Note: the PDK is modified. The flow below ran on IHP SG13G2 with a modified .lib file, in which the cells' delays, pin capacitances and power were randomly rescaled. The results are therefore not those of the original IHP SG13G2. The other PDK files (.lef, .gds, wire RC) are unchanged.

==> src/rtl/uart_tx.sv <==
// uart_tx: serialises one byte per request into an asynchronous frame
// (start, 8 data bits LSB first, optional parity, 1 or 2 stop bits).
module uart_tx #(
  parameter int unsigned CLK_FREQ     = 125_000_000,
  parameter int unsigned BAUD_RATE    = 115_200,
  parameter int unsigned CLKS_PER_BIT = CLK_FREQ / BAUD_RATE,
  parameter int unsigned PARITY       = 0,
  parameter int unsigned STOP_BITS    = 1
) (
  input  logic       iClk,
  input  logic       iRstN,
  input  logic       iTxStart,
  input  logic [7:0] iTxByte,
  output logic       oTxSerial,
  output logic       oTxBusy,
  output logic       oTxDone
);

  localparam int unsigned CNT_W = $clog2(2 * CLKS_PER_BIT) + 1;
  localparam logic [CNT_W-1:0] BIT_LAST  = CNT_W'(CLKS_PER_BIT - 1);
  localparam logic [CNT_W-1:0] STOP_LAST = CNT_W'(STOP_BITS * CLKS_PER_BIT - 1);

  typedef enum logic [2:0] {
    sIdle   = 3'd0,
    sStart  = 3'd1,
    sData   = 3'd2,
    sParity = 3'd3,
    sStop   = 3'd4,
    sDone   = 3'd5
  } txState_t;

  txState_t         state;
  logic [CNT_W-1:0] cycCnt;
  logic [2:0]       bitCnt;
  logic [7:0]       shiftReg;
  logic             parityBit;
  logic             parityCalc;

  // Parity of the byte being accepted; odd parity is the inverse of the XOR.
  assign parityCalc = (PARITY == 2) ? ~(^iTxByte) : (^iTxByte);

  // Frame sequencer: every output is registered, so the line changes one
  // clock after the state decision that selects its next value.
  always_ff @(posedge iClk or negedge iRstN) begin
    if (!iRstN) begin
      state     <= sIdle;
      cycCnt    <= '0;
      bitCnt    <= '0;
      shiftReg  <= 8'h00;
      parityBit <= 1'b0;
      oTxSerial <= 1'b1;
      oTxBusy   <= 1'b0;
      oTxDone   <= 1'b0;
    end else begin
      case (state)
        sIdle: begin
          oTxSerial <= 1'b1;
          oTxBusy   <= 1'b0;
          oTxDone   <= 1'b0;
          cycCnt    <= '0;
          bitCnt    <= '0;
          if (iTxStart) begin
            shiftReg  <= iTxByte;
            parityBit <= parityCalc;
            state     <= sStart;
            oTxSerial <= 1'b0;
            oTxBusy   <= 1'b1;
          end
        end

        sStart: begin
          if (cycCnt == BIT_LAST) begin
            cycCnt    <= '0;
            bitCnt    <= '0;
            state     <= sData;
            oTxSerial <= shiftReg[0];
          end else begin
            cycCnt <= cycCnt + CNT_W'(1);
          end
        end

        sData: begin
          if (cycCnt == BIT_LAST) begin
            cycCnt <= '0;
            if (bitCnt == 3'd7) begin
              if (PARITY != 0) begin
                state     <= sParity;
                oTxSerial <= parityBit;
              end else begin
                state     <= sStop;
                oTxSerial <= 1'b1;
              end
            end else begin
              bitCnt    <= bitCnt + 3'd1;
              shiftReg  <= {1'b0, shiftReg[7:1]};
              oTxSerial <= shiftReg[1];
            end
          end else begin
            cycCnt <= cycCnt + CNT_W'(1);
          end
        end

        sParity: begin
          if (cycCnt == BIT_LAST) begin
            cycCnt    <= '0;
            state     <= sStop;
            oTxSerial <= 1'b1;
          end else begin
            cycCnt <= cycCnt + CNT_W'(1);
          end
        end

        sStop: begin
          if (cycCnt == STOP_LAST) begin
            cycCnt    <= '0;
            state     <= sDone;
            oTxDone   <= 1'b1;
            oTxSerial <= 1'b1;
          end else begin
            cycCnt <= cycCnt + CNT_W'(1);
          end
        end

        sDone: begin
          state     <= sIdle;
          oTxDone   <= 1'b0;
          oTxBusy   <= 1'b0;
          oTxSerial <= 1'b1;
        end

        default: begin
          state     <= sIdle;
          cycCnt    <= '0;
          bitCnt    <= '0;
          oTxSerial <= 1'b1;
          oTxBusy   <= 1'b0;
          oTxDone   <= 1'b0;
        end
      endcase
    end
  end

endmodule

==> config.mk <==
export PLATFORM = ihp-sg13g2
export DESIGN_NAME = uart_tx
export DESIGN_NICKNAME = d
export VERILOG_FILES = /design/src/rtl/uart_tx.sv
export SDC_FILE = /design/constraint.sdc
export NUM_CORES = 1
export LEC_CHECK = 0
export BUFFER_PORTS_ARGS = -buffer_cell sg13g2_buf_2
export CAP_MARGIN = 25
export CELL_PAD_IN_SITES_DETAIL_PLACEMENT = 1
export CELL_PAD_IN_SITES_GLOBAL_PLACEMENT = 1
export CORE_MARGIN = 17
export CORE_UTILIZATION = 51
export DETAILED_ROUTE_END_ITERATION = 10
export LIB_FILES = /design/modified/sg13g2_stdcell_typ_1p20V_25C.lib
export PLACE_DENSITY_LB_ADDON = 0.1
export SYNTH_ARGS = -nofsm -noshare
export SYNTH_HDL_FRONTEND = slang
export SYNTH_SLANG_ARGS = --single-unit
==> constraint.sdc <==
create_clock -name iClk -period 1.93 [get_ports iClk]
set_input_delay 0.193 -clock iClk [delete_from_list [all_inputs] [get_ports iClk]]
set_output_delay 0.193 -clock iClk [all_outputs]
set_load 0.005 [all_outputs]
==> ihp-sg13g2_excerpts/config.mk <==
# Some lines of ihp-sg13g2/config.mk
# The design's config.mk overrides what is set with ?=.
export DONT_USE_CELLS += \
sg13g2_lgcp_1 \
sg13g2_sighold \
sg13g2_slgcp_1 \
sg13g2_dfrbp_2
export IO_PLACER_V ?= Metal2
export IO_PLACER_H ?= Metal3
export MIN_ROUTING_LAYER    ?= Metal2
export MAX_ROUTING_LAYER    ?= Metal5
==> ihp-sg13g2_excerpts/tech.lef <==
# Some lines of ihp-sg13g2/lef/sg13g2_tech.lef
LAYER Metal1
  TYPE ROUTING ;
  DIRECTION HORIZONTAL ;
  PITCH 0.42 ;
  WIDTH 0.16 ;
END Metal1
LAYER Metal2
  TYPE ROUTING ;
  DIRECTION VERTICAL ;
  PITCH 0.48 ;
  WIDTH 0.20 ;
END Metal2
LAYER Metal3
  TYPE ROUTING ;
  DIRECTION HORIZONTAL ;
  PITCH 0.42 ;
  WIDTH 0.20 ;
END Metal3
LAYER Metal4
  TYPE ROUTING ;
  DIRECTION VERTICAL ;
  PITCH 0.48 ;
  WIDTH 0.20 ;
END Metal4
LAYER Metal5
  TYPE ROUTING ;
  DIRECTION HORIZONTAL ;
  PITCH 0.42 ;
  WIDTH 0.20 ;
END Metal5
# Some lines of ihp-sg13g2/lef/sg13g2_stdcell.lef
SITE CoreSite
  CLASS CORE ;
  SIZE 0.48 BY 3.78 ;
END CoreSite
==> ihp-sg13g2_excerpts/setRC.tcl <==
# Some lines of ihp-sg13g2/setRC.tcl
# Resistance in kohm and capacitance in pF, per um of wire. Final timing uses extracted values instead.
set_layer_rc -layer Metal2 -resistance 2.53519E-03 -capacitance 1.69121E-04
set_layer_rc -layer Metal3 -resistance 1.54329E-03 -capacitance 1.82832E-04
set_layer_rc -layer Metal4 -resistance 6.31424E-04 -capacitance 1.66454E-04
set_layer_rc -layer Metal5 -resistance 6.84051E-04 -capacitance 8.57431E-05
set_wire_rc -signal -resistance 2.07259E-03 -capacitance 1.73072E-04
set_wire_rc -clock -resistance 2.48603E-03 -capacitance 1.44812E-04
==> ihp-sg13g2_excerpts/modified/cells.lib <==
/* Modified .lib (not the original IHP SG13G2 values) */
/* Excerpt of the modified library that the flow read. Cells: for some kinds of gate, the type with
   the most total area after synthesis of run 1. Some cells of the worst setup path after layout of
   run 1 are included. Some of that path's arcs have their delay table, with only the index points
   near the path's slews and loads. The other tables are samples, cut to their first index points.
   Everything else is left out. */
/* /design/modified/sg13g2_stdcell_typ_1p20V_25C.lib (modified) */
library (sg13g2_stdcell_typ_1p20V_25C) {
  delay_model : table_lookup;
  capacitive_load_unit (1,pf);
  leakage_power_unit : "1pW";
  time_unit : "1ns";
  voltage_unit : "1V";
  nom_voltage : 1.2;
  power_lut_template (POWER_7x7ds1) {
    variable_1 : input_transition_time;
    variable_2 : total_output_net_capacitance;
  }
  lu_table_template (TIMING_DELAY_7x7ds1) {
    variable_1 : input_net_transition;
    variable_2 : total_output_net_capacitance;
  }
  power_lut_template (passive_POWER_7x1ds1) {
    variable_1 : input_transition_time;
  }
  cell (sg13g2_a21oi_1) {
    area : 9.072;
    cell_leakage_power : 151.11;
    pin (Y) {
      direction : "output";
      function : "!((A1*A2)+B1)";
    }
    pin (A1) {
      direction : "input";
      capacitance : 0.00289336;
    }
    pin (A2) {
      direction : "input";
      capacitance : 0.00292751;
    }
    pin (B1) {
      direction : "input";
      capacitance : 0.00276316;
    }
  }
  cell (sg13g2_a21oi_2) {
    area : 14.5152;
    pin (Y) {
      direction : "output";
      function : "!((A1*A2)+B1)";
      timing () {
        related_pin : "A2";
        timing_sense : negative_unate;
        timing_type : combinational;
        cell_fall (TIMING_DELAY_7x7ds1) {
          index_1 ("0.3294, 0.6408, 1.263");
          index_2 ("0.001, 0.0468");
          values ( \
            "0.131322, 0.307827", \
            "0.170047, 0.406047", \
            "0.221528, 0.551897" \
          );
        }
      }
    }
    pin (A1) {
      direction : "input";
      capacitance : 0.00558052;
    }
    pin (A2) {
      direction : "input";
      capacitance : 0.00583707;
    }
    pin (B1) {
      direction : "input";
      capacitance : 0.00541451;
    }
  }
  cell (sg13g2_and2_1) {
    area : 9.072;
    cell_leakage_power : 202.287;
    pin (X) {
      direction : "output";
      function : "(A*B)";
      timing () {
        related_pin : "A";
        timing_sense : positive_unate;
        timing_type : combinational;
        cell_rise (TIMING_DELAY_7x7ds1) {
          index_1 ("0.0186, 0.0966, 0.174");
          index_2 ("0.001, 0.0234, 0.039");
          values ( \
            "0.0636456, 0.129679, 0.171634", \
            "0.0945477, 0.161515, 0.203397", \
            "0.114827, 0.182587, 0.224686" \
          );
        }
      }
    }
    pin (A) {
      direction : "input";
      capacitance : 0.00221203;
    }
    pin (B) {
      direction : "input";
      capacitance : 0.00220642;
    }
  }
  cell (sg13g2_buf_1) {
    area : 7.2576;
    cell_leakage_power : 168.785;
    pin (X) {
      direction : "output";
      function : "A";
      timing () {
        related_pin : "A";
        timing_sense : positive_unate;
        timing_type : combinational;
        cell_fall (TIMING_DELAY_7x7ds1) {
          index_1 ("0.174, 0.3294");
          index_2 ("0.001, 0.0234, 0.039");
          values ( \
            "0.0874994, 0.135675, 0.164773", \
            "0.110162, 0.161509, 0.190528" \
          );
        }
      }
    }
    pin (A) {
      direction : "input";
      capacitance : 0.00178808;
    }
  }
  cell (sg13g2_dfrbpq_1) {
    area : 48.9888;
    cell_leakage_power : 954.665;
    pin (Q) {
      direction : "output";
      function : "IQ";
      timing () {
        related_pin : "CLK";
        timing_sense : non_unate;
        timing_type : rising_edge;
        cell_rise (TIMING_DELAY_7x7ds1) {
          index_1 ("0.0186, 0.0966, 0.174");
          index_2 ("0.001, 0.0234");
          values ( \
            "0.143807, 0.203832", \
            "0.178372, 0.238926", \
            "0.201988, 0.26243" \
          );
        }
      }
    }
    pin (CLK) {
      direction : "input";
      capacitance : 0.00249271;
      internal_power () {
        rise_power (passive_POWER_7x1ds1) {
          index_1 ("0.0186, 0.0966, 0.174");
          values ( \
            "0.0152446, 0.0147115, 0.0147479" \
          );
        }
      }
    }
    pin (D) {
      direction : "input";
      capacitance : 0.00127766;
    }
    pin (RESET_B) {
      direction : "input";
      capacitance : 0.00457799;
    }
    ff (IQ,IQN) {
      clear : "RESET_B'";
      clocked_on : "CLK";
      next_state : "D";
    }
  }
  cell (sg13g2_inv_1) {
    area : 5.4432;
    cell_leakage_power : 90.0946;
    pin (Y) {
      direction : "output";
      function : "!(A)";
      timing () {
        related_pin : "A";
        timing_sense : negative_unate;
        timing_type : combinational;
        cell_rise (TIMING_DELAY_7x7ds1) {
          index_1 ("0.0186, 0.0966");
          index_2 ("0.001, 0.0234");
          values ( \
            "0.0232381, 0.0959335", \
            "0.0450117, 0.143938" \
          );
        }
      }
    }
    pin (A) {
      direction : "input";
      capacitance : 0.00200722;
    }
  }
  cell (sg13g2_mux2_1) {
    area : 18.144;
    cell_leakage_power : 421.24;
    pin (X) {
      direction : "output";
      function : "(!S*A0)+(S*A1)";
      timing () {
        related_pin : "A0";
        timing_sense : positive_unate;
        timing_type : combinational;
        cell_rise (TIMING_DELAY_7x7ds1) {
          index_1 ("0.0186, 0.0966, 0.174");
          index_2 ("0.001, 0.0234");
          values ( \
            "0.0832059, 0.157582", \
            "0.120608, 0.195335", \
            "0.14606, 0.221728" \
          );
        }
      }
      internal_power () {
        related_pin : "S";
        rise_power (POWER_7x7ds1) {
          index_1 ("0.0186, 0.0966");
          index_2 ("0.001, 0.0234, 0.039");
          values ( \
            "0.00798756, 0.00832249, 0.00834669", \
            "0.00790718, 0.00822512, 0.00827651" \
          );
        }
      }
    }
    pin (A0) {
      direction : "input";
      capacitance : 0.00211322;
    }
    pin (A1) {
      direction : "input";
      capacitance : 0.0021923;
    }
    pin (S) {
      direction : "input";
      capacitance : 0.00383824;
    }
  }
  cell (sg13g2_nand2_1) {
    area : 7.2576;
    cell_leakage_power : 220.176;
    pin (Y) {
      direction : "output";
      function : "!(A*B)";
    }
    pin (A) {
      direction : "input";
      capacitance : 0.00285707;
    }
    pin (B) {
      direction : "input";
      capacitance : 0.00294834;
    }
  }
  cell (sg13g2_nand4_1) {
    area : 10.8864;
    pin (Y) {
      direction : "output";
      function : "!(A*B*C*D)";
      timing () {
        related_pin : "B";
        timing_sense : negative_unate;
        timing_type : combinational;
        cell_fall (TIMING_DELAY_7x7ds1) {
          index_1 ("0.0186, 0.0966");
          index_2 ("0.001, 0.0234");
          values ( \
            "0.0712232, 0.249198", \
            "0.0971045, 0.281225" \
          );
        }
      }
    }
    pin (A) {
      direction : "input";
      capacitance : 0.00284232;
    }
    pin (B) {
      direction : "input";
      capacitance : 0.00298024;
    }
    pin (C) {
      direction : "input";
      capacitance : 0.00299878;
    }
    pin (D) {
      direction : "input";
      capacitance : 0.00296935;
    }
  }
  cell (sg13g2_nor2_1) {
    area : 7.2576;
    cell_leakage_power : 187.407;
    pin (Y) {
      direction : "output";
      function : "!(A+B)";
      timing () {
        related_pin : "A";
        timing_sense : negative_unate;
        timing_type : combinational;
        cell_fall (TIMING_DELAY_7x7ds1) {
          index_1 ("0.0186, 0.0966");
          index_2 ("0.001, 0.0234, 0.039");
          values ( \
            "0.029422, 0.0896916, 0.130171", \
            "0.0601809, 0.144199, 0.187696" \
          );
        }
      }
    }
    pin (A) {
      direction : "input";
      capacitance : 0.00252376;
    }
    pin (B) {
      direction : "input";
      capacitance : 0.00242282;
    }
  }
  cell (sg13g2_o21ai_1) {
    area : 9.072;
    cell_leakage_power : 167.165;
    pin (Y) {
      direction : "output";
      function : "!((A1+A2)*B1)";
      timing () {
        related_pin : "A1";
        timing_sense : negative_unate;
        timing_type : combinational;
        cell_rise (TIMING_DELAY_7x7ds1) {
          index_1 ("0.0186, 0.0966, 0.174");
          index_2 ("0.001, 0.0234, 0.039");
          values ( \
            "0.0621626, 0.207973, 0.307815", \
            "0.0886739, 0.23811, 0.338215", \
            "0.105912, 0.263901, 0.364373" \
          );
        }
      }
      internal_power () {
        related_pin : "B1";
        rise_power (POWER_7x7ds1) {
          index_1 ("0.0186, 0.0966");
          index_2 ("0.001, 0.0234, 0.039");
          values ( \
            "0.00176066, 0.00229458, 0.00228666", \
            "0.00160122, 0.0020492, 0.00208971" \
          );
        }
      }
    }
    pin (A1) {
      direction : "input";
      capacitance : 0.00337155;
    }
    pin (A2) {
      direction : "input";
      capacitance : 0.0033406;
    }
    pin (B1) {
      direction : "input";
      capacitance : 0.00320963;
    }
  }
  cell (sg13g2_or2_1) {
    area : 9.072;
    cell_leakage_power : 255.067;
    pin (X) {
      direction : "output";
      function : "(A+B)";
      timing () {
        related_pin : "A";
        timing_sense : positive_unate;
        timing_type : combinational;
        cell_rise (TIMING_DELAY_7x7ds1) {
          index_1 ("0.0186, 0.0966");
          index_2 ("0.001, 0.0234");
          values ( \
            "0.0428387, 0.0929792", \
            "0.0710831, 0.121621" \
          );
        }
      }
    }
    pin (A) {
      direction : "input";
      capacitance : 0.00185156;
    }
    pin (B) {
      direction : "input";
      capacitance : 0.00172284;
    }
  }
  cell (sg13g2_xnor2_1) {
    area : 14.5152;
    cell_leakage_power : 484.97;
    pin (Y) {
      direction : "output";
      function : "!(A^B)";
      timing () {
        related_pin : "A";
        timing_sense : non_unate;
        timing_type : combinational;
        cell_rise (TIMING_DELAY_7x7ds1) {
          index_1 ("0.0186, 0.0966");
          index_2 ("0.001, 0.0234");
          values ( \
            "0.0402531, 0.137947", \
            "0.060634, 0.161751" \
          );
        }
      }
    }
    pin (A) {
      direction : "input";
      capacitance : 0.00584666;
    }
    pin (B) {
      direction : "input";
      capacitance : 0.00529184;
    }
  }
}
(results with the modified .lib)
# Yosys cells after proc, flatten, opt, wreduce, memory -nomap -nowiden
# Cells that the tools add are included.
[word_totals]
ff_bits = 30
inputBits = 11
out_inout_bits = 3
[op_classes]
add_sub_neg = 2
n_eq_ne = 15
muxes = 26
bitwise = 2
n_reduce_logical = 11
[ops]
columns = ["cell", "count"]
rows = [
  ["$mux W3", 9],
  ["$pmux W13 S2", 1],
  ["$mux W8", 3],
  ["$pmux W8 S2", 1],
  ["$pmux W3 S5", 1],
  ["$ne A2 B2 Y1 const B", 7],
  ["$add A13 B1 Y13 const B", 1],
  ["$eq A13 B11 Y1 const B", 1],
  ["$mux W13", 1],
  ["$eq A3 B3 Y1 const B", 3],
  ["$pmux W3 S3", 1],
  ["$reduce_and A4 Y1", 2],
  ["$eq A3 B2 Y1 const B", 2],
  ["$mux W1", 6],
  ["$reduce_and A6 Y1", 1],
  ["$reduce_or A3 Y1", 2],
  ["$pmux W1 S2", 2],
  ["$pmux W1 S4", 1],
  ["$reduce_or A4 Y1", 1],
  ["$add A3 B1 Y3 const B", 1],
  ["$eq A3 B1 Y1 const B", 1],
  ["$logic_not A3 Y1", 1],
  ["$reduce_and A3 Y1", 1],
  ["$ne A2 B1 Y1 const B", 1],
  ["other kinds (4)", 5],
]

# Logic depth before layout (Yosys ltp)
# Gate-level depths: netlist of run 1.
[logic_depth]
depth_word = 4
ltp_mapped = 7

# Worst setup path before layout of run 1
# No wires, ideal clock.
[synth_timing]
kind = "reg2reg"
from = "register cycCnt[2]"
to = "register shiftReg[1]"
setup_time_ns = 0.109
arrival_ns = 1.093
required_ns = 1.821
setup_slack_ns = 0.729
path_stages_with_launch = 7
path_cell_list = "dfrbpq_1 nand4_1 nor4_2 nand2_2 a21o_1 buf_4 mux2_1"
[synth_via]
elab_chain_len = 3
[synth_rtl]
columns = ["item", "line", "text"]
rows = [
  ["start: declaration", "33", "logic [CNT_W-1:0] cycCnt;"],
  ["start signal: assignment", "78", "cycCnt <= cycCnt + CNT_W'(1);"],
  ["start signal: assignment", "99", "cycCnt <= cycCnt + CNT_W'(1);"],
  ["start signal: assignment", "109", "cycCnt <= cycCnt + CNT_W'(1);"],
  ["$eq A13 B11 Y1", "83", "if (cycCnt == BIT_LAST) begin"],
  ["$ne A2 B2 Y1 (no source line)", "-", ""],
  ["$reduce_and A4 Y1 (no source line)", "-", ""],
  ["end signal: assignment", "63", "shiftReg <= iTxByte;"],
  ["end signal: assignment", "95", "shiftReg <= {1'b0, shiftReg[7:1]};"],
  ["end: declaration", "35", "logic [7:0] shiftReg;"],
]
# No other way between the ends.
# A chain may end at the register's enable or synchronous reset.

# Worst setup path after layout of run 1
[layout_timing]
from = "register cycCnt[2]"
to = "register cycCnt[2]"
[layout_via]
elab_chain_len = 3
elab_cells_between_ends = 4
cone_classes = "add/sub (1); eq/ne (1); mux (2)"
[layout_rtl]
columns = ["item", "line", "text"]
rows = [
  ["$add A13 B1 Y13 or $eq A13 B11 Y1 (tied branches)", "-", ""],
  ["$mux W13 *", "-", ""],
  ["$pmux W13 S2 *", "55", "case (state)"],
]
# Mark *: on every way between the ends. The rest lies on a longest branch, timed or not.

# Cells and area after synthesis of run 1, for the excerpt's cell types
[synth_cells_by_type]
columns = ["cell", "count", "total_area_um2"]
rows = [
  ["dfrbpq_1", 30, 1469.7],
  ["mux2_1", 16, 290.3],
  ["o21ai_1", 22, 199.6],
  ["a21oi_1", 20, 181.4],
  ["nand2_1", 17, 123.4],
  ["and2_1", 11, 99.8],
  ["nor2_1", 13, 94.3],
  ["buf_1", 8, 58.1],
  ["nand4_1", 4, 43.5],
  ["inv_1", 7, 38.1],
  ["xnor2_1", 2, 29.0],
  ["or2_1", 2, 18.1],
  ["a21oi_2", 1, 14.5],
  ["types not in the excerpt (15)", 47, 522.4],
  ["all cells", 200, 3182.3],
]

# Worst setup path after layout of run 1, arc by arc
# Extracted parasitics: loads include the wires, and delays are computed at the effective capacitance, not at the whole load.
[layout_path_start]
kind = "reg2reg"
launch_clk_at_ns = 0.1646
[layout_arcs]
columns = ["cell", "arc", "edges", "wire_delay_in_ns", "in_slew_ns", "load_cap_pF", "cell_delay_ns"]
rows = [
  ["dfrbpq_1", "CLK to Q", "rise to rise", 0.0000, 0.0265, 0.0218, 0.2029],
  ["nand4_1", "B to Y", "rise to fall", 0.0001, 0.0879, 0.0211, 0.2588],
  ["nor4_2", "D to Y", "fall to rise", 0.0004, 0.2584, 0.0254, 0.3285],
  ["a21oi_2", "A2 to Y", "rise to fall", 0.0001, 0.3298, 0.0364, 0.2676],
  ["buf_1", "A to X", "fall to fall", 0.0002, 0.1968, 0.0329, 0.1569],
  ["a21oi_1", "A2 to Y", "fall to rise", 0.0004, 0.0902, 0.0041, 0.1177],
  ["nor2_1", "A to Y", "rise to fall", 0.0000, 0.0790, 0.0028, 0.0595],
]
[layout_path_end]
arrival_ns = 1.5578
required_ns = 1.9870
setup_slack_ns = 0.4291

(results with the modified .lib)
==> flow_summary_export.csv, run 1 <==
group,metric,value,unit
final_layout,drive_above_1_share,12.7,%
floorplanning,ioPinCount,14,
drt,drt_first_pass_iters,4,
grt,antenna_found_initial,0,
floorplanning,dieArea,12800,µm²
worst_setup_path,crit_fanout,8,
clock_tree,cts_tree,"built",
clock_tree,clock_sinks,30,
grt,grt_pass1_vias,1610,
floorplanning,core,5910,µm²
worst_setup_path,cp_slowest_stage_delay,0.33,ns
grt,grt-ovfl-total,0,
timing,drv_fanout,0,
clock_tree,clock-root-buffer,"buf_4",
worst_setup_path,critPathArrivalTime,1.56,ns
timing,hold_slack,0.190,ns
floorplanning,rows,20,
placed_design,dp_hpwl,4.50,mm
logic_synthesis,synth_top_area_share,46.2,%
grt,grt_util_all_layers,7.13,%
clock_tree,postCtsResizedCells,0,
power_and_ir_drop,p_clk_share,24.2,%
outcome,outcome,"completed",
floorplanning,num_tap_cells,0,
logic_synthesis,ys_seq_area_share,46.2,%
clock_tree,postCtsSetupRepairBufs,0,
logic_synthesis,syn_inst,200,
logic_synthesis,ys_types,28,
timing,max_freq,666,MHz
power_and_ir_drop,p_leak,226,nW
worst_hold_path,hp-class,"in -> async",
final_layout,utilization,58.8,%
worst_setup_path,start_kind,"register",
timing,rsz0062_at_grt,"false",
drt,via_count,1506,
timing,fin_crit_sh,77.8,%
clock_tree,cts_buffer_depth,2,
placed_design,gp_congestion,0.487,
drt,drc,0,
timing,finalMaxSlewViolations,0,
worst_setup_path,cp_top_family,"simple AND/OR/NAND/NOR gates",
timing,tns,0,ns
clock_tree,cts_buffers,9,
logic_synthesis,ys_ff_latch,30,
clock_tree,htreeDepth,3,
logic_synthesis,syn-cell-area,3180,µm²
logic_synthesis,yosysWarningCount,1,
logic_synthesis,synth_top_area_cell,"dfrbpq_1",
power_and_ir_drop,p_sw,0.151,mW
clock_tree,cts_hold_buf,0,
final_layout,area_growth,9.29,%
power_and_ir_drop,power_frac_comb,1.3,%
power_and_ir_drop,irDropWorstVdd,4140,µV
drt,drt_wl_total,5.85,mm
worst_setup_path,path_class,"reg -> reg",
floorplanning,die_y,113,µm
final_layout,diodes,0,
final_layout,nets,239,
logic_synthesis,synth.area.top_cells,"dfrbpq_1, mux2_1, o21ai_1, a21oi_1, nand2_1",
grt,grt_pass1_wl,9.84,mm
logic_synthesis,synth_most_common_cell,"dfrbpq_1",
timing,post-route-min-period,1.50,ns
worst_setup_path,worstPathRequired,1.99,ns
worst_setup_path,path_buf_inv,1,
timing,worstMarginPinSlew,0.422,ns
drt,wl_per_cell,25.6,µm
drt,routed_via_density,6.61,
run,max_cap_violations,0,
logic_synthesis,syn_avg_cell_area,15.9,µm²
grt,grt_max_degree,9,
logic_synthesis,ys.flop_type,"dfrbpq_1",
power_and_ir_drop,swShare,9.85,%
timing,maxSlewHeadroom,83.2,%
timing,finClkSkew,0.00576,ns
power_and_ir_drop,power.internal,1.38,mW
placed_design,portBuffers,13,
power_and_ir_drop,p_per_area,441,nW/µm²
drt,drtIter0Drc,118,
logic_synthesis,yosys-top-cells-count,"dfrbpq_1, o21ai_1, a21oi_1, nand2_1, mux2_1",
floorplanning,initial_core_util,53.8,%
worst_setup_path,slowest_stage,"nor4_2",
clock_tree,insertion_delay,0.17,ns
drt,ant_nets,0,
timing,final-setup-viol-count,0,
logic_synthesis,syn_nets,211,
worst_setup_path,crit_chain,"nand4_1 > nor4_2 > a21oi_2 > buf_1 > a21oi_1 > nor2_1",
power_and_ir_drop,seqPwrFrac,74.4,%
clock_tree,clk_pin_slew,0.03,ns
power_and_ir_drop,finalPower,1.53,mW
floorplanning,die_w,113,µm
timing,hold_viol,0,
worst_setup_path,critical_path.endpoint_type,"register",
[worst reg2reg max path, stage delays in order, from the launching register on]
cell,delay (ns)
dfrbpq_1,0.20
nand4_1,0.26
nor4_2,0.33
a21oi_2,0.27
buf_1,0.16
a21oi_1,0.12
nor2_1,0.06
[cells in the final DEF (no fill, tap or decap), types with 7 or more instances in the layout]
cell / count
dfrbpq_1: 30
o21ai_1: 22
a21oi_1: 20
nand2_1: 17
mux2_1: 16
buf_1: 15
nor2_1: 13
buf_2: 13
and2_1: 11
buf_4: 11
inv_1: 7
nor3_1: 7
[area by class of cell]
cell class / instances / area (µm²)
multi-input combinational: 152 / 1580
fill: 410 / 2440
sequential: 30 / 1470
timing repair buffer: 28 / 227
inverter: 7 / 38.1
clock buffer: 11 / 160
[through the flow]
stage               cell area (µm²)  std cells  worst slack [ns]
floorplan                      3180        200             0.729
global placement               3320        217             0.519
detailed placement             3320        217             0.440
CTS                            3480        228             0.427
global route                   3480        228             0.242
finish                         3480        228             0.429
[sequential cells by signal (all words and copies together), names as in the netlist]
| register | count |
|---|---|
| oTxSerial | 1 |
| oTxBusy | 1 |
| shiftReg | 8 |
| bitCnt | 3 |
| state | 3 |
| cycCnt | 13 |
| oTxDone | 1 |
[worst paths after layout]
kind | startpoint | endpoint | slack [ns] | cells after the start
max in group asynchronous | iRstN | oTxSerial | 1.35 | 3
worst min register to register | cycCnt[5] | cycCnt[5] | 0.29 | 2
worst max register to register | cycCnt[2] | cycCnt[2] | 0.43 | 6
min in group iClk | iTxStart | state[0] | 0.25 | 3
worst min-delay path | iRstN | shiftReg[6] | 0.19 | 1
worst max-delay path | cycCnt[2] | cycCnt[2] | 0.43 | 6
[power by group through the flow]
stage | combinational [mW] | clock [mW] | sequential, mW
after global routing | 0.0233 | 0.416 | 1.14
after CTS | 0.0213 | 0.386 | 1.14
after detailed placement | 0.0213 | 0 | 1.15
after global placement | 0.0206 | 0 | 1.15
after floorplan | 0.00423 | 0 | 1.15
final | 0.0207 | 0.371 | 1.14
[routing by layer]
layer	wire length, µm	GRT usage (%)
Metal5	0	0
Metal4	211	0
Metal3	2610	11.5
Metal2	3020	17.8
[kinds of logic after synthesis]
family                    share of synthesized area, %
and+or+nand+nor                                   22.6
AOI/OAI and AO/OA                                 17.2
DFF                                               46.2
buffers and inverters                             4.05
muxes                                             9.12
xor gates and xnor gates                         0.912
Note: power is estimated with default switching activity, not from simulation.
==> run 2, diff against run 1 <==
ABC_AREA = 1   (was default)
CORE_UTILIZATION = 47   (was 51)
clock period = 1.55 ns   (was 1.93 ns; I/O delays follow)
(results with the modified .lib)
==> run 2 against run 1 <==
Clock-buffer cell count unchanged. Synthesized cell count increased by 1.5%. Hold slack got worse by 0.043 ns. Flip-flop and latch count unchanged. Area after synthesis decreased by 5.8%. Design area decreased by 5.9%. Critical endpoint is now shiftReg[3]. Combinational power increased by 30%. Non-clock buffer count decreased by 8.
==> flow_summary_export.csv, run 2 <==
group,metric,value,unit
timing,rsz0062_at_grt,"false",
power_and_ir_drop,p_leak,253,nW
clock_tree,clock-root-buffer,"buf_4",
clock_tree,clk_pin_slew,0.03,ns
logic_synthesis,ys_ff_latch,30,
worst_setup_path,reg2reg_depth,8,
power_and_ir_drop,p_sw,0.186,mW
final_layout,mostFrequentLayoutCell,"dfrbpq_1",
logic_synthesis,ys.flop_type,"dfrbpq_1",
placed_design,gp_congestion,0.471,
worst_setup_path,rr_endpoint,"shiftReg[3]",
clock_tree,cts_tree,"built",
floorplanning,rows,20,
clock_tree,postCtsResizedCells,0,
clock_tree,insertion_delay,0.17,ns
outcome,outcome,"completed",
placed_design,placed_cells,220,
worst_setup_path,start_kind,"register",
final_layout,regMostFlops,"cycCnt",
logic_synthesis,synth_top_area_cell,"dfrbpq_1",
timing,finalMaxSlewViolations,0,
timing,hold_viol,0,
timing,tns,0,ns
logic_synthesis,syn-cell-area,3000,µm²
placed_design,portBuffers,13,
drt,drt_first_pass_iters,4,
floorplanning,num_tap_cells,0,
power_and_ir_drop,power_frac_comb,1.4,%
drt,wl_per_cell,23.1,µm
placed_design,dp_hpwl,4.28,mm
logic_synthesis,synth.area.top_cells,"dfrbpq_1, o21ai_1, nand2_1, inv_1, nand2_2",
floorplanning,ioPinCount,14,
final_layout,fin_cells,231,
worst_setup_path,cp-endpoint,"shiftReg[3]",
worst_setup_path,crit_fanout,8,
logic_synthesis,ys_seq_area_share,49.0,%
worst_setup_path,slowest_stage,"nand4_1",
drt,drc,0,
power_and_ir_drop,p_clk_share,24.2,%
power_and_ir_drop,irDropWorstVdd,3370,µV
clock_tree,cts_buffer_depth,2,
drt,via_count,1370,
timing,drv_fanout,0,
worst_setup_path,critical_path.endpoint_type,"register",
worst_setup_path,crit_path_start,"cycCnt[9]",
logic_synthesis,yosys-top-cells-count,"dfrbpq_1, nand2_1, o21ai_1, inv_1, nand3_1",
final_layout,most-common-layout-cells,"dfrbpq_1, nand2_1, o21ai_1",
worst_setup_path,critPathArrivalTime,1.24,ns
drt,metal3WireLength,2.21,mm
grt,antenna_found_initial,0,
logic_synthesis,ys_types,25,
timing,maxSlewHeadroom,87.7,%
final_layout,largestRegisters,"cycCnt (13), shiftReg (8)",
timing,hold_slack,0.148,ns
worst_setup_path,crit_chain,"inv_4 > nand3_1 > nor3_2 > nand4_1 > nand2_1 > nand2_2 > buf_1 > o21ai_1",
grt,grt_util_all_layers,6.40,%
clock_tree,clock_sinks,30,
floorplanning,core,5990,µm²
worst_setup_path,path_class,"reg -> reg",
grt,grt_max_degree,9,
final_layout,drive_above_1_share,23.4,%
run,max_cap_violations,0,
logic_synthesis,syn_avg_cell_area,14.8,µm²
timing,max_freq,839,MHz
clock_tree,cts_hold_buf,0,
floorplanning,dieArea,13000,µm²
logic_synthesis,synth_most_common_cell,"dfrbpq_1",
grt,grt_pass1_wl,8.97,mm
power_and_ir_drop,seqPwrFrac,74.4,%
grt,grt_pass1_vias,1500,
floorplanning,die_y,114,µm
timing,finClkSkew,0.00440,ns
floorplanning,initial_core_util,50.1,%
drt,dr_wl_metal4,160,µm
drt,drtIter0Drc,45,
timing,fin_crit_sh,76.9,%
timing,post-route-min-period,1.19,ns
final_layout,diodes,0,
worst_hold_path,hp-class,"in -> reg",
clock_tree,htreeDepth,3,
timing,worstMarginPinSlew,0.308,ns
logic_synthesis,synth_top_area_share,49.0,%
clock_tree,postCtsSetupRepairBufs,0,
worst_setup_path,cp_slowest_stage_delay,0.22,ns
floorplanning,die_w,114,µm
timing,setup_ws,0.358,ns
final_layout,area_growth,9.13,%
worst_setup_path,r2r-start,"cycCnt[9]",
drt,metal2Wirelength,2.97,mm
final_layout,largest_reg_flops,13,
timing,final-setup-viol-count,0,
worst_setup_path,reg2reg_slack,0.36,ns
clock_tree,cts_buffers,9,
worst_setup_path,worstPathRequired,1.60,ns
logic_synthesis,syn_nets,214,
logic_synthesis,syn_inst,203,
drt,ant_nets,0,
power_and_ir_drop,power.internal,1.71,mW
drt,routed_via_density,5.93,
power_and_ir_drop,swShare,9.79,%
grt,grt-ovfl-total,0,
logic_synthesis,yosysWarningCount,1,
drt,drt_wl_total,5.35,mm
placed_design,place_ws,0.340,ns
final_layout,nets,242,
power_and_ir_drop,p_per_area,579,nW/µm²
-- run 2: cell count changes in the layout (fill, tap and decap cells not counted), sizes merged, moves of 4 or more --
cell / previous run / this run
a21oi: 21 / 3
a22oi: 4 / 0
and2: 11 / 0
buf: 39 / 31
inv: 7 / 32
mux2: 16 / 0
nand2: 18 / 40
nand3: 4 / 12
nor2: 14 / 20
o21ai: 22 / 29
-- run 2: per-layer routing --
| layer | vias to the layer above | track usage (%) | part of all wire [%] |
|---|---|---|---|
| Metal5 | - | 0 | 0.11 |
| Metal4 | 3 | 0 | 3.0 |
| Metal3 | 28 | 9.36 | 41 |
| Metal2 | 602 | 17.2 | 56 |
| Metal1 | 737 | - | - |
-- run 2: kinds of logic after synthesis --
| kind of cell | Yosys count | share of synthesized area [%] |
|---|---|---|
| AOI/OAI and AO/OA | 34 | 10.5 |
| and+or+nand+nor | 103 | 31.5 |
| xor gates and xnor gates | 1 | 0.484 |
| DFF | 30 | 49.0 |
| buffers and inverters | 35 | 8.47 |
-- run 2: final cells by class --
class | instances | area (µm²)
fillers | 429 | 2710
flip-flops and latches | 30 | 1470
inverters | 32 | 200
repair buffers | 20 | 169
multi-input cells | 138 | 1280
clock buffers | 11 | 160
-- run 2: worst max-delay path, delay by kind of cell, from the launching register on --
kind,cells,cell delay [ns]
simple gates,5,0.62
buf+inv,2,0.17
flops,1,0.20
compound gates,1,0.09
-- run 2: per-stage QoR --
step | power, mW | instance area [µm²] | utilization [%]
after floorplan | 1.43 | 3000 | -
after global placement | 1.45 | 3110 | 52.0
after detailed placement | 1.45 | 3110 | 52.0
after CTS | 1.91 | 3270 | 54.7
after global routing | 1.95 | 3270 | 54.7
final | 1.90 | 3270 | 54.7
-- run 2: how the worst min path moves through the flow --
stage | start | endpoint | slack [ns] | cells after the start
after floorplan | iRstN | bitCnt[0] | 0.24 | 0
after global placement | shiftReg[4] | shiftReg[4] | 0.26 | 2
after detailed placement | shiftReg[4] | shiftReg[4] | 0.27 | 2
after CTS | iTxByte[7] | shiftReg[7] | 0.15 | 3
after global routing | iTxByte[7] | shiftReg[7] | 0.14 | 3
final | iTxByte[7] | shiftReg[7] | 0.15 | 3
-- run 2: power by group through the flow --
| stage | Clock (mW) | Combinational, mW | Sequential [mW] |
|---|---|---|---|
| 5_1_grt | 0.512 | 0.0298 | 1.41 |
| 2_1_floorplan | 0 | 0.00633 | 1.42 |
| 3_3_place_gp | 0 | 0.0267 | 1.42 |
| 4_1_cts | 0.474 | 0.0278 | 1.41 |
| 3_5_place_dp | 0 | 0.0277 | 1.42 |
| 6_report | 0.459 | 0.0270 | 1.41 |
==> run 3, diff against run 2 <==
CORE_UTILIZATION = 42   (was 47)
clock period = 1 ns   (was 1.55 ns; I/O delays follow)
(results with the modified .lib)
==> run 3 against run 2 <==
The run now ends with setup timing unresolved. Via count grew 15%. Fmax rose by 7.0%. Cell count is 21% higher. Critical path type unchanged. Critical endpoint is now cycCnt[11]. Largest cell class unchanged. Highest routed layer is now Metal4.
==> flow_summary_export.csv, run 3 (synthesized netlist as in run 2, its figures left out) <==
group,metric,value,unit
worst_setup_path,critPathArrivalTime,1.18,ns
grt,grt-ovfl-total,0,
drt,metal3WireLength,2.45,mm
drt,drt_wl_total,6.11,mm
timing,maxSlewHeadroom,91.1,%
placed_design,dpl_cell_area,3310,µm²
outcome,violations,"setup timing",
clock_tree,htreeDepth,3,
worst_setup_path,reg2reg_slack,-0.11,ns
power_and_ir_drop,power_frac_comb,1.5,%
clock_tree,clock-root-buffer,"buf_4",
final_layout,largest_reg_flops,13,
floorplanning,core,6670,µm²
timing,finClkSkew,0.00290,ns
timing,fin_crit_sh,111,%
final_layout,fillerInstances,479,
timing,rsz0062_at_grt,"true",
placed_design,portBuffers,13,
drt,ant_nets,0,
worst_setup_path,path_class,"reg -> reg",
clock_tree,insertion_delay,0.17,ns
floorplanning,num_tap_cells,0,
timing,max_freq,898,MHz
final_layout,final_area,3750,µm²
clock_tree,clk_pin_slew,0.03,ns
power_and_ir_drop,swShare,10.1,%
final_layout,mostFrequentLayoutCell,"buf_1",
worst_hold_path,hp-class,"in -> reg",
drt,drc,0,
grt,grt_pass1_vias,1608,
final_layout,regMostFlops,"cycCnt",
floorplanning,die_w,119,µm
placed_design,placed_cells,247,
drt,metal2Wirelength,3.55,mm
drt,wl_per_cell,21.8,µm
outcome,outcome,"complete, but fails checks",
grt,grt_util_all_layers,6.17,%
worst_setup_path,cp_common_cell,"nand2_2",
final_layout,nets,291,
drt,dr_wl_metal4,108,µm
timing,post-route-min-period,1.11,ns
grt,antenna_found_initial,0,
final_layout,most-common-layout-cells,"buf_1, o21ai_1, nand2_1",
drt,drt_first_pass_iters,4,
clock_tree,cts_buffer_depth,2,
final_layout,seq_area,1490,µm²
worst_setup_path,worstPathRequired,1.06,ns
grt,grt_max_degree,9,
drt,routed_via_density,5.64,
worst_setup_path,slowest_stage,"dfrbpq_2",
timing,setup_ws,-0.113,ns
final_layout,drive_above_1_share,31.4,%
floorplanning,die_y,119,µm
grt,grt_pass1_wl,9.60,mm
power_and_ir_drop,p_leak,269,nW
final_layout,area_growth,25.2,%
power_and_ir_drop,seqPwrFrac,74.1,%
floorplanning,dieArea,14000,µm²
final_layout,multi_input_area,1330,µm²
worst_setup_path,cp_slowest_stage_delay,0.17,ns
timing,final-setup-viol-count,18,
placed_design,dp_hpwl,4.42,mm
run,max_cap_violations,0,
timing,worstMarginPinSlew,0.224,ns
timing,hold_viol,0,
worst_setup_path,critical_path.endpoint_type,"register",
power_and_ir_drop,irDropWorstVdd,5380,µV
clock_tree,cts_buffers,9,
drt,via_count,1579,
power_and_ir_drop,power.internal,2.66,mW
clock_tree,cts_tree,"built",
worst_setup_path,crit_fanout,4,
placed_design,gp_congestion,0.468,
floorplanning,initial_core_util,45.0,%
final_layout,largestRegisters,"cycCnt (13), shiftReg (8)",
timing,finalMaxSlewViolations,0,
floorplanning,ioPinCount,14,
worst_setup_path,crit_chain,"nand2_2 > nor2_2 > nand4_1 > buf_2 > nor2b_2 > nand3_1 > nand2_1 > nand2_2 > o21ai_1 > inv_1",
clock_tree,cts_hold_buf,0,
clock_tree,clock_sinks,30,
power_and_ir_drop,p_clk_share,24.4,%
worst_setup_path,start_kind,"register",
floorplanning,rows,21,
drt,drtIter0Drc,45,
final_layout,diodes,0,
final_layout,fin_cells,280,
timing,drv_fanout,0,
power_and_ir_drop,p_sw,0.299,mW
power_and_ir_drop,p_per_area,787,nW/µm²
==> run 3: final timing paths <==
| check | startpoint | end | depth (start not counted) |
|---|---|---|---|
| setup / recovery | cycCnt[3] | cycCnt[11] | 10 |
| hold reg to reg | bitCnt[2] | bitCnt[2] | 2 |
| hold / removal | iTxByte[7] | shiftReg[7] | 3 |
| min in group asynchronous | iRstN | shiftReg[4] | 1 |
| max in group asynchronous | iRstN | cycCnt[7] | 2 |
| setup reg to reg | cycCnt[3] | cycCnt[11] | 10 |
==> run 3: layout make-up <==
class                   count  area share [%]
clock buffers              11            4.25
inverters                  32            5.65
multi-input cells         138            35.3
flip-flops and latches     30            39.6
repair buffers             69            15.2
==> run 3: power by group through the flow <==
stage	logic (mW)	registers (mW)	clock network (mW)
floorplan	0.00979	2.21	0
detailed placement	0.0437	2.21	0
finish	0.0433	2.19	0.721
global route	0.0489	2.19	0.788
global placement	0.0428	2.21	0
CTS	0.0438	2.19	0.741
==> run 3: metal layers <==
layer	share of wire (%)	vias to the layer above	track usage, %
Metal5	0	-	0
Metal2	58	722	16.6
Metal4	1.8	0	0
Metal1	-	836	-
Metal3	40	21	9.01
==> run 3: what timing repair did <==
item | in CTS | in global routing
setup endpoints to repair | 20 | 28
setup buffers | 6 | 20
pin swaps | 13 | 19
resized for setup | 20 | 16
==> run 3: per-stage QoR <==
step | TNS [ns] | utilization, % | hold slack [ns] | total power, mW | setup slack (ns)
floorplan | 0 | - | 0.189 | 2.22 | 0.0511
global placement | 0 | 49.7 | 0.256 | 2.25 | 0.000905
detailed placement | -0.207 | 49.7 | 0.258 | 2.25 | -0.0689
CTS | -0.410 | 53.8 | 0.0754 | 2.97 | -0.0547
global route | -2.53 | 56.3 | 0.0817 | 3.02 | -0.181
finish | -0.909 | 56.3 | 0.0830 | 2.95 | -0.113
==> run 3: worst max-delay path, delay by kind of cell (launching register included) <==
family,cells,cell delay [ns]
AOI/OAI and AO/OA,1,0.05
buffers and inverters,2,0.15
DFF,1,0.17
and+or+nand+nor,7,0.63
